File: src/rtl/qeciphy_rx_framer.sv
`default_nettype none
// ============================================================================
// Module   : qeciphy_rx_framer
// Purpose  : Receive deframer for the QECIPHY link. Hunts for and holds frame
//            lock on the alignment pattern carried in each frame's status
//            word, checks a CRC-8 over the payload, and commits only good
//            frames into a first-word-fall-through FIFO. Remote link status
//            bits are extracted from good frames.
// Ports    : clk, rst                 - clock, synchronous active-high reset
//            i_rx_data, i_rx_valid    - aligned link words from byte aligner
//            o_data, o_valid, i_ready - user-side ready/valid payload stream
//            o_rx_rdy                 - frame lock held
//            o_remote_*               - remote status (pd bits gated by empty)
//            o_fap_missing, o_crc_mismatch, o_overflow - 1-cycle event pulses
//            o_drop_count             - saturating count of frames dropped
// Revision : 1.0 - initial release
// ============================================================================
module qeciphy_rx_framer #(
    parameter int         DATA_WIDTH    = 64,
    parameter int         PAYLOAD_WORDS = 7,
    parameter int         FIFO_DEPTH    = 64,
    parameter logic [7:0] FAP_BYTE      = 8'hBC,
    parameter int         LOCK_COUNT    = 3,
    parameter int         MISS_LIMIT    = 4
) (
    input  logic                  clk,
    input  logic                  rst,
    input  logic [DATA_WIDTH-1:0] i_rx_data,
    input  logic                  i_rx_valid,
    output logic [DATA_WIDTH-1:0] o_data,
    output logic                  o_valid,
    input  logic                  i_ready,
    output logic                  o_rx_rdy,
    output logic                  o_remote_rx_rdy,
    output logic                  o_remote_pd_req,
    output logic                  o_remote_pd_ack,
    output logic                  o_fap_missing,
    output logic                  o_crc_mismatch,
    output logic                  o_overflow,
    output logic [15:0]           o_drop_count
);

    localparam int c_AW   = $clog2(FIFO_DEPTH);
    localparam int c_PW_W = $clog2(PAYLOAD_WORDS + 1);
    localparam int c_GW   = $clog2(LOCK_COUNT + 1);
    localparam int c_MW   = $clog2(MISS_LIMIT + 1);

    localparam logic [c_PW_W-1:0] c_POS_LAST = c_PW_W'(PAYLOAD_WORDS);
    localparam logic [c_AW:0]     c_DEPTH    = (c_AW + 1)'(FIFO_DEPTH);
    localparam logic [c_AW:0]     c_PW       = (c_AW + 1)'(PAYLOAD_WORDS);
    localparam logic [c_GW-1:0]   c_LOCK     = c_GW'(LOCK_COUNT);
    localparam logic [c_MW-1:0]   c_MISS     = c_MW'(MISS_LIMIT);

    typedef enum logic [1:0] {
        HUNT   = 2'd0,
        VERIFY = 2'd1,
        LOCKED = 2'd2
    } state_t;

    // CRC-8, poly 0x07, processed MSB first across the whole word.
    function automatic logic [7:0] crc8_word(input logic [7:0]            crc_in,
                                             input logic [DATA_WIDTH-1:0] data);
        logic [7:0] c;
        c = crc_in;
        for (int i = DATA_WIDTH - 1; i >= 0; i--) begin
            if (c[7] ^ data[i]) begin
                c = {c[6:0], 1'b0} ^ 8'h07;
            end else begin
                c = {c[6:0], 1'b0};
            end
        end
        return c;
    endfunction

    state_t              state_q, state_d;
    logic [c_PW_W-1:0]   pos_q, pos_d;
    logic [7:0]          crc_q, crc_d;
    logic [c_GW-1:0]     good_cnt_q, good_cnt_d;
    logic [c_MW-1:0]     miss_cnt_q, miss_cnt_d;
    logic                accept_q, accept_d;
    logic [c_AW:0]       spec_ptr_q, spec_ptr_d;
    logic [c_AW:0]       commit_ptr_q, commit_ptr_d;
    logic [c_AW:0]       rd_ptr_q, rd_ptr_d;
    logic                remote_rx_rdy_q, remote_rx_rdy_d;
    logic                remote_pd_req_q, remote_pd_req_d;
    logic                remote_pd_ack_q, remote_pd_ack_d;
    logic                fap_missing_q, fap_missing_d;
    logic                crc_mismatch_q, crc_mismatch_d;
    logic                overflow_q, overflow_d;
    logic [15:0]         drop_count_q, drop_count_d;

    logic [DATA_WIDTH-1:0] mem [FIFO_DEPTH];

    logic          w_fap_ok;
    logic [7:0]    w_crc_rx;
    logic          w_status;
    logic [c_AW:0] w_count;
    logic          w_empty;
    logic          w_space_ok;
    logic          w_pop;
    logic          w_accept;
    logic          w_wr_en;
    logic [7:0]    w_crc_seed;

    assign w_fap_ok   = (i_rx_data[DATA_WIDTH-1 -: 8] == FAP_BYTE);
    assign w_crc_rx   = i_rx_data[DATA_WIDTH-9 -: 8];
    assign w_status   = (pos_q == c_POS_LAST);
    // Only committed words count as occupied; speculative words of the
    // in-flight frame live in space already reserved at its first word.
    assign w_count    = commit_ptr_q - rd_ptr_q;
    assign w_empty    = (w_count == '0);
    assign w_space_ok = ((c_DEPTH - w_count) >= c_PW);
    assign w_pop      = !w_empty && i_ready;
    // The accept decision is taken on the first payload word and held for
    // the rest of the frame.
    assign w_accept   = (pos_q == '0) ? w_space_ok : accept_q;
    assign w_wr_en    = i_rx_valid && (state_q == LOCKED) && !w_status && w_accept;
    assign w_crc_seed = (pos_q == '0) ? 8'hFF : crc_q;

    always_comb begin
        state_d         = state_q;
        pos_d           = pos_q;
        crc_d           = crc_q;
        good_cnt_d      = good_cnt_q;
        miss_cnt_d      = miss_cnt_q;
        accept_d        = accept_q;
        spec_ptr_d      = spec_ptr_q;
        commit_ptr_d    = commit_ptr_q;
        rd_ptr_d        = rd_ptr_q + ((c_AW + 1)'(w_pop));
        remote_rx_rdy_d = remote_rx_rdy_q;
        remote_pd_req_d = remote_pd_req_q;
        remote_pd_ack_d = remote_pd_ack_q;
        fap_missing_d   = 1'b0;
        crc_mismatch_d  = 1'b0;
        overflow_d      = 1'b0;
        drop_count_d    = drop_count_q;

        if (i_rx_valid) begin
            // Result is only meaningful on payload slots; pos 0 reseeds it.
            crc_d = crc8_word(w_crc_seed, i_rx_data);

            unique case (state_q)
                HUNT: begin
                    if (w_fap_ok) begin
                        state_d    = VERIFY;
                        good_cnt_d = c_GW'(1);
                        pos_d      = '0;
                    end
                end

                VERIFY: begin
                    if (w_status) begin
                        pos_d = '0;
                        if (w_fap_ok) begin
                            good_cnt_d = good_cnt_q + c_GW'(1);
                            if (good_cnt_q + c_GW'(1) == c_LOCK) begin
                                state_d = LOCKED;
                            end
                        end else begin
                            state_d    = HUNT;
                            good_cnt_d = '0;
                        end
                    end else begin
                        pos_d = pos_q + c_PW_W'(1);
                    end
                end

                LOCKED: begin
                    if (!w_status) begin
                        pos_d = pos_q + c_PW_W'(1);
                        if (pos_q == '0) begin
                            accept_d = w_space_ok;
                            if (!w_space_ok) begin
                                overflow_d = 1'b1;
                                if (drop_count_q != 16'hFFFF) begin
                                    drop_count_d = drop_count_q + 16'd1;
                                end
                            end
                        end
                        if (w_wr_en) begin
                            spec_ptr_d = spec_ptr_q + (c_AW + 1)'(1);
                        end
                    end else begin
                        pos_d = '0;
                        if (w_fap_ok) begin
                            miss_cnt_d = '0;
                            if (crc_q == w_crc_rx) begin
                                // A dropped frame never advanced spec_ptr,
                                // so this commit is a no-op for it.
                                commit_ptr_d    = spec_ptr_q;
                                remote_rx_rdy_d = i_rx_data[0];
                                remote_pd_req_d = i_rx_data[1];
                                remote_pd_ack_d = i_rx_data[2];
                            end else begin
                                spec_ptr_d     = commit_ptr_q;
                                crc_mismatch_d = 1'b1;
                            end
                        end else begin
                            spec_ptr_d    = commit_ptr_q;
                            fap_missing_d = 1'b1;
                            if (miss_cnt_q + c_MW'(1) == c_MISS) begin
                                state_d         = HUNT;
                                miss_cnt_d      = '0;
                                good_cnt_d      = '0;
                                remote_rx_rdy_d = 1'b0;
                                remote_pd_req_d = 1'b0;
                                remote_pd_ack_d = 1'b0;
                            end else begin
                                miss_cnt_d = miss_cnt_q + c_MW'(1);
                            end
                        end
                    end
                end

                default: begin
                    state_d = HUNT;
                end
            endcase
        end
    end

    always_ff @(posedge clk) begin
        if (rst) begin
            state_q         <= HUNT;
            pos_q           <= '0;
            crc_q           <= 8'hFF;
            good_cnt_q      <= '0;
            miss_cnt_q      <= '0;
            accept_q        <= 1'b0;
            spec_ptr_q      <= '0;
            commit_ptr_q    <= '0;
            rd_ptr_q        <= '0;
            remote_rx_rdy_q <= 1'b0;
            remote_pd_req_q <= 1'b0;
            remote_pd_ack_q <= 1'b0;
            fap_missing_q   <= 1'b0;
            crc_mismatch_q  <= 1'b0;
            overflow_q      <= 1'b0;
            drop_count_q    <= '0;
        end else begin
            state_q         <= state_d;
            pos_q           <= pos_d;
            crc_q           <= crc_d;
            good_cnt_q      <= good_cnt_d;
            miss_cnt_q      <= miss_cnt_d;
            accept_q        <= accept_d;
            spec_ptr_q      <= spec_ptr_d;
            commit_ptr_q    <= commit_ptr_d;
            rd_ptr_q        <= rd_ptr_d;
            remote_rx_rdy_q <= remote_rx_rdy_d;
            remote_pd_req_q <= remote_pd_req_d;
            remote_pd_ack_q <= remote_pd_ack_d;
            fap_missing_q   <= fap_missing_d;
            crc_mismatch_q  <= crc_mismatch_d;
            overflow_q      <= overflow_d;
            drop_count_q    <= drop_count_d;
        end
    end

    // Payload storage; contents need no reset because reads are gated by
    // the committed count.
    always_ff @(posedge clk) begin
        if (w_wr_en) begin
            mem[spec_ptr_q[c_AW-1:0]] <= i_rx_data;
        end
    end

    assign o_data          = w_empty ? '0 : mem[rd_ptr_q[c_AW-1:0]];
    assign o_valid         = !w_empty;
    assign o_rx_rdy        = (state_q == LOCKED);
    assign o_remote_rx_rdy = remote_rx_rdy_q;
    assign o_remote_pd_req = remote_pd_req_q && w_empty;
    assign o_remote_pd_ack = remote_pd_ack_q && w_empty;
    assign o_fap_missing   = fap_missing_q;
    assign o_crc_mismatch  = crc_mismatch_q;
    assign o_overflow      = overflow_q;
    assign o_drop_count    = drop_count_q;

endmodule
`default_nettype wire
File: config.mk
export PLATFORM = asap7
export DESIGN_NAME = qeciphy_rx_framer
export DESIGN_NICKNAME = d
export VERILOG_FILES = /design/src/rtl/qeciphy_rx_framer.sv
export SDC_FILE = /design/constraint.sdc
export NUM_CORES = 2
export LEC_CHECK = 0
export BUFFER_PORTS_ARGS = -buffer_cell BUFx2_ASAP7_75t_R
export CAP_MARGIN = 5
export CELL_PAD_IN_SITES_DETAIL_PLACEMENT = 0
export CELL_PAD_IN_SITES_GLOBAL_PLACEMENT = 1
export CORE_UTILIZATION = 30
export CORNER = BC
export CTS_CLUSTER_SIZE = 25
export DETAILED_ROUTE_END_ITERATION = 10
export PLACE_DENSITY_LB_ADDON = 0.1
export RECOVER_POWER = 50
export SETUP_SLACK_MARGIN = 50.0
export SLEW_MARGIN = 40
export SYNTH_ARGS = -nofsm -noshare
export SYNTH_HDL_FRONTEND = slang
export SYNTH_SLANG_ARGS = --single-unit
File: constraint.sdc
# times in ps, capacitances in fF
create_clock -name clk -period 820 [get_ports clk]
set_clock_uncertainty 5 [all_clocks]
set_input_delay 82 -clock clk [delete_from_list [all_inputs] [get_ports clk]]
set_output_delay 82 -clock clk [all_outputs]
set_load 1 [all_outputs]
* Yosys cells after proc, flatten, opt, wreduce, memory -nomap -nowiden *
Memory sizes are Yosys's and may differ from the RTL's. A register that Yosys moved wholly into a read port is not among the register bits.
Cells that the tools add are included.

word-level totals
  register bits after elaboration = 62
  memory bits (writable) = 4096
  input bits = 68
  output and inout bits = 88
  word-level logic and storage cells = 365
  memories = 1

memory list
  memory  depth  width  rd ports  clocked after Yosys merged registers in  write ports  line  text
  mem     64     64     1         1                                        1            92    logic [DATA_WIDTH-1:0] mem [FIFO_DEPTH];

cells by class
  $add $sub $neg = 8
  order comparisons = 1
  equal/unequal tests = 15
  muxes and demuxes = 163
  bitwise gates (word level) = 134
  reduce and logical (&&, ||, !) cells = 27

operators by type and width
  kind                   count
  $mux 8                 64
  $mux 3                 68
  $not 3->3              64
  $mux 64                1
  $xor 1x1->1            64
  $mux 7                 4
  $mux 2                 9
  $add 16x1->16 const B  1
  $ne 16x16->1 const B   1
  $reduce_and 7->1       2
  $mux 1                 13
  $pmux 2 s3             2
  $reduce_and 3->1       4
  $reduce_or 5->1        2
  $eq 8x8->1             1
  $eq 8x8->1 const B     1
  $add 7x1->7            1
  $add 7x1->7 const B    1
  $ge 7x3->1 const B     1
  $logic_not 7->1        1
  $sub 7x7->7            1
  $sub 7x7->7 const A    1
  $add 3x1->3 const B    2
  $eq 3x3->1 const B     2
  other kinds (19)       37

* Logic depth before layout (Yosys ltp) *
  word-level depth = 193
  mapped depth = 30
  depth with buffers taken out = 23

* Worst setup path after synthesis *
Ideal clock, no wire load.

  kind = register -> register
  start point = register rd_ptr_q[0]
  end point = memory mem[18][43]
  setup time = 15.2 ps
  arrival = 606.0 ps
  required time = 799.8 ps
  slack = 193.8 ps
  stages on the path, launching flop included = 31
  buffers on the path = 8
  period minus slack after synthesis = 626.2 ps
  path through = DFFHQNx1 -> BUFx2 -> INVx1 -> BUFx2 -> BUFx2 -> BUFx2 -> BUFx2 -> NAND2x1 -> FAx1 -> INVx1 -> FAx1 -> FAx1 -> INVx1 -> FAx1 -> INVx1 -> FAx1 -> XOR2x2 -> XNOR2x2 -> INVx1 -> AND5x1 -> AOI21x1 -> OR3x1 -> AND3x1 -> NAND2x1 -> OR4x1 -> BUFx2 -> NOR2x1 -> BUFx2 -> BUFx2 -> NOR2x1 -> AO21x1

on the way
  word-level cells in the longest chain between the ends = 7

RTL lines
  element                       line  text
  start, declared               83    logic [c_AW:0] rd_ptr_q, rd_ptr_d;
  start signal, assigned        249   rd_ptr_q <= rd_ptr_d;
  $sub 7x7->7                   110   assign w_count = commit_ptr_q - rd_ptr_q;
  $sub 7x7->7                   112   assign w_space_ok = ((c_DEPTH - w_count) >= c_PW);
  $ge 7x3->1                    112
  $mux 1                        --
  $logic_and 1x1->1             117   assign w_wr_en = i_rx_valid && (state_q == LOCKED) && !w_status && w_accept;
  $mux 1                        263   if (w_wr_en) begin
  $mux 1 (implied by the code)  264   mem[spec_ptr_q[c_AW-1:0]] <= i_rx_data;
  end, declared                 92

No other way between the ends.

* Worst setup path after layout *
  start point = register rd_ptr_q[0]
  end point = memory mem[57][62]

Same word-level chain as after synthesis.

==> summary.md <==
| Metric | Value |
|---|---|
| All-layer global routing usage | a little under an eighth |
| Gpl congestion | between 0.5 and 0.6 |
| Max Cap Violations | 0 |
| Worst vdd ir | ~38 mV |
| 1st-pass router iterations | 8 |
| H-tree depth | 4 |
| Cts bufs inserted | 239 |
| Hold Path Class | input port to register |
| Most frequent CP cell | FAx1 |
| Largest net degree at the start of global routing | 122 |
| Antenna viol nets, final | 0 |
| Worst-skew pair later-pin latency | around 130 ps |
| Worst Path Arrival | between 800 and 900 ps |
| # clock sinks | between 4000 and 5000 |
| Antenna diodes | 0 |
| Total Nets Final | 21696 |
| Synthesized flop and latch total | a little over 4000 |
| Std cell rows | between 300 and 400 |
| Clock Tree Root | BUFx24 |
| Slew @ Worst Pin | ~300 ps |
| Fin. Hold Viols | 0 |
| Core Box Area | about 9300 um2 |
| Worst flop-to-flop path endpoint | mem[57][62] |
| Max Fclk | about 1300 MHz |
| Min-delay src | i_rx_data[2] |
| Sequential area share after synthesis | 43.2% |
| Leak pwr | between 2000 and 2500 nW |
| Worst hold path endpoint | mem[41][2] |
| Die area | 9740 um2 |
| Final Setup Violations | 0 |
| Crit-path slowest cell | BUFx2 |
| Via density | approximately 8.6 |
| Status | finished clean |
| Worst reg-to-reg path cell count | 25 |
| Share of cells above drive strength 1 | between 20% and 30% |
| Worst reg2reg startpoint | rd_ptr_q[0] |
| Layout area overhead | 5.14% |
| CP max FO | 24 |
| Mapped Area | 2800 um2 |
| Period minus WS final | around 760 ps |
| Worst hold slack | 22.8 ps |
| First-pass GRT wire length | about 130 mm |
| Post-DP HPWL | 58.3 mm |
| Final period utilization | 93.2% |
| RSZ-0062 raised after global routing | true |
| DRT iter0 DRCs | approximately 3800 |
| Die Y | 98.7 um |
| PD cells | between 8000 and 9000 nW/um2 |
| Final wirelength | about 96 mm |
| CTS tree | built |
| Reg2reg setup slack | approximately 56 ps |
| Syn_nets | ~22000 |
| Initial core utilization | approximately 30% |
| Max-slew headroom | approximately 8.9% |
| Syn. warnings | 1 |
| Input/output buffers | about 160 |
| Ports | 156 |
| Via count | between 150k and 200k |
| Average size of a mapped cell | 0.125 um2 |
| Reg clk slew, reported paths | between 10 and 15 ps |
| Syn Inst Count | between 20000 and 25000 |
| Wire length per cell | around 4.2 um |
| Drt drc | 0 |
| Critical path capture point type | register |
| Clock tree buffer depth | 4 |
| Hold path cells | 5 |
| Critical setup path kind | register to register |
| Yosys cell types | 33 |
| Fillers | about 43000 |
| Fin Setup TNS | 0 ps |
| Vias in the first global route | approximately 170k |
| Worst endpoint required time | 927 ps |
| Die boundary width | a little under 100 um |
| Grt total ovfl | 0 |
| Critical path launch point type | register |
| Count of final max-slew check failures | 0 |
| CP max stage delay | roughly 56 ps |
state kept, by name, indices dropped and copies added (netlist names), 2 cells and up:
register      count
crc_q             8
spec_ptr_q        7
mem            4096
pos_q             3
state_q           2
good_cnt_q        2
rd_ptr_q          7
o_drop_count     16
miss_cnt_q        3
commit_ptr_q      7
cells in the mapped netlist:
cell | instances | share of area [%]
AND2x2 | 2050 | 6.4
AND2x4 | 2 | 0.010
AND3x1 | 220 | 0.69
AND4x1 | 10 | 0.036
AND5x1 | 4 | 0.017
AO21x1 | 7838 | 24
AO221x1 | 3 | 0.016
AO32x1 | 1 | 0.0042
AOI211x1 | 23 | 0.14
AOI21x1 | 37 | 0.15
BUFx2 | 2268 | 5.9
BUFx6f | 2 | 0.010
DFFHQNx1 | 4158 | 43
FAx1 | 5 | 0.036
INVx1 | 160 | 0.25
NAND2x1 | 203 | 0.63
NAND2x2 | 1 | 0.0052
NAND3x1 | 4 | 0.023
NAND3x2 | 1 | 0.010
NOR2x1 | 4135 | 13
OA211x2 | 434 | 1.8
OA21x2 | 140 | 0.51
OA22x2 | 2 | 0.010
OAI21x1 | 66 | 0.27
OAI22x1 | 2 | 0.010
OR2x2 | 160 | 0.50
OR3x1 | 189 | 0.59
OR4x1 | 9 | 0.033
OR5x1 | 1 | 0.0042
XNOR2x1 | 57 | 0.36
XNOR2x2 | 128 | 0.73
XOR2x1 | 4 | 0.025
XOR2x2 | 41 | 0.23
layout make-up:
class / count / area [um2] / area share [%]
clock buffers: 398 / 130 / 4.41
clock inverters: 43 / 6.66 / 0.226
multi-input cells: 15770 / 1420 / 48.1
well taps: 1252 / 36.5 / 1.24
repair buffers: 1294 / 136 / 4.62
inverters: 160 / 7.19 / 0.244
flip-flops and latches: 4158 / 1210 / 41.1
layout by cell type (no fill, tap or decap), drive strengths merged, types with 2 or more instances in the layout:
cell type / n
CKINVDC: 9
OAI22: 2
OA211: 434
BUF: 1692
XOR2: 45
OR4: 9
NOR2: 4135
AO21: 7838
AO221: 3
AOI211: 23
XNOR2: 185
AND3: 220
AND5: 4
AND2: 2052
FA: 5
OR3: 189
AND4: 10
INV: 194
AOI21: 37
DFFHQN: 4158
OAI21: 66
OA22: 2
NAND3: 5
NAND2: 204
OA21: 140
OR2: 160
repair_timing:
item,4_1_cts,5_1_grt
setup buffers,1,3
endpoints found under the setup margin,57,25
resized for setup,22,25
hold endpoints to repair,1186,0
cloned,0,7
hold buffers,301,0
pin swaps,2,4
cells by family (layout without fill, tap and decap cells):
family,count (synthesis),in the layout,share of synthesized area [%]
compound gates,8546,8546,27.4
simple gates,6989,6989,21.8
flops,4158,4158,43.2
buf+inv,2430,1895,6.16
xor+xnor,230,230,1.35
fa+ha+maj,5,5,0.0364
worst max-delay path: cells and delay by family, from the launching register on:
kind,cells,cell delay (ps)
xor+xnor,2,63
buf+inv,8,208
flops,1,52
fa+ha+maj,5,96
simple gates,8,206
compound gates,2,22
how the worst max path moves through the flow:
stage | startpoint | to | slack (ps)
floorplan | rd_ptr_q[0] | mem[18][43] | 194
global placement | rd_ptr_q[0] | mem[30][29] | 55
detailed placement | rd_ptr_q[0] | mem[30][27] | 82
CTS | rd_ptr_q[1] | o_data[8] | 48
global route | rd_ptr_q[0] | o_data[53] | 32
finish | rd_ptr_q[0] | mem[57][62] | 56
power breakdown:
part / internal [mW] / leakage [nW] / switching (mW) / total (mW)
clock: 4.74 / 136 / 3.03 / 7.78
combinational: 4.92 / 1490 / 3.64 / 8.56
sequential: 7.74 / 518 / 0.0368 / 7.78
total: 17.4 / 2140 / 6.71 / 24.1
routing by layer:
layer	wire length (um)	global-route usage, %
M7	0	0
M6	0	0
M5	1340	0.970
M4	5360	1.85
M3	46700	23.5
M2	43100	28.2
per-stage QoR:
| step | cells | worst slack, ps | power (mW) | area, um2 | util (%) |
|---|---|---|---|---|---|
| after global placement | 22153 | 55.3 | 16.2 | 2760 | 29.6 |
| after CTS | 22968 | 47.8 | 24.2 | 2940 | 31.6 |
| after global routing | 23075 | 32.4 | 24.5 | 2950 | 31.7 |
| after floorplan | 22358 | 194 | 15.9 | 2800 | - |
| final | 23075 | 55.6 | 24.1 | 2950 | 31.7 |
| after detailed placement | 22225 | 82.0 | 16.3 | 2780 | 29.8 |
Note: power is estimated with default switching activity, not from simulation.
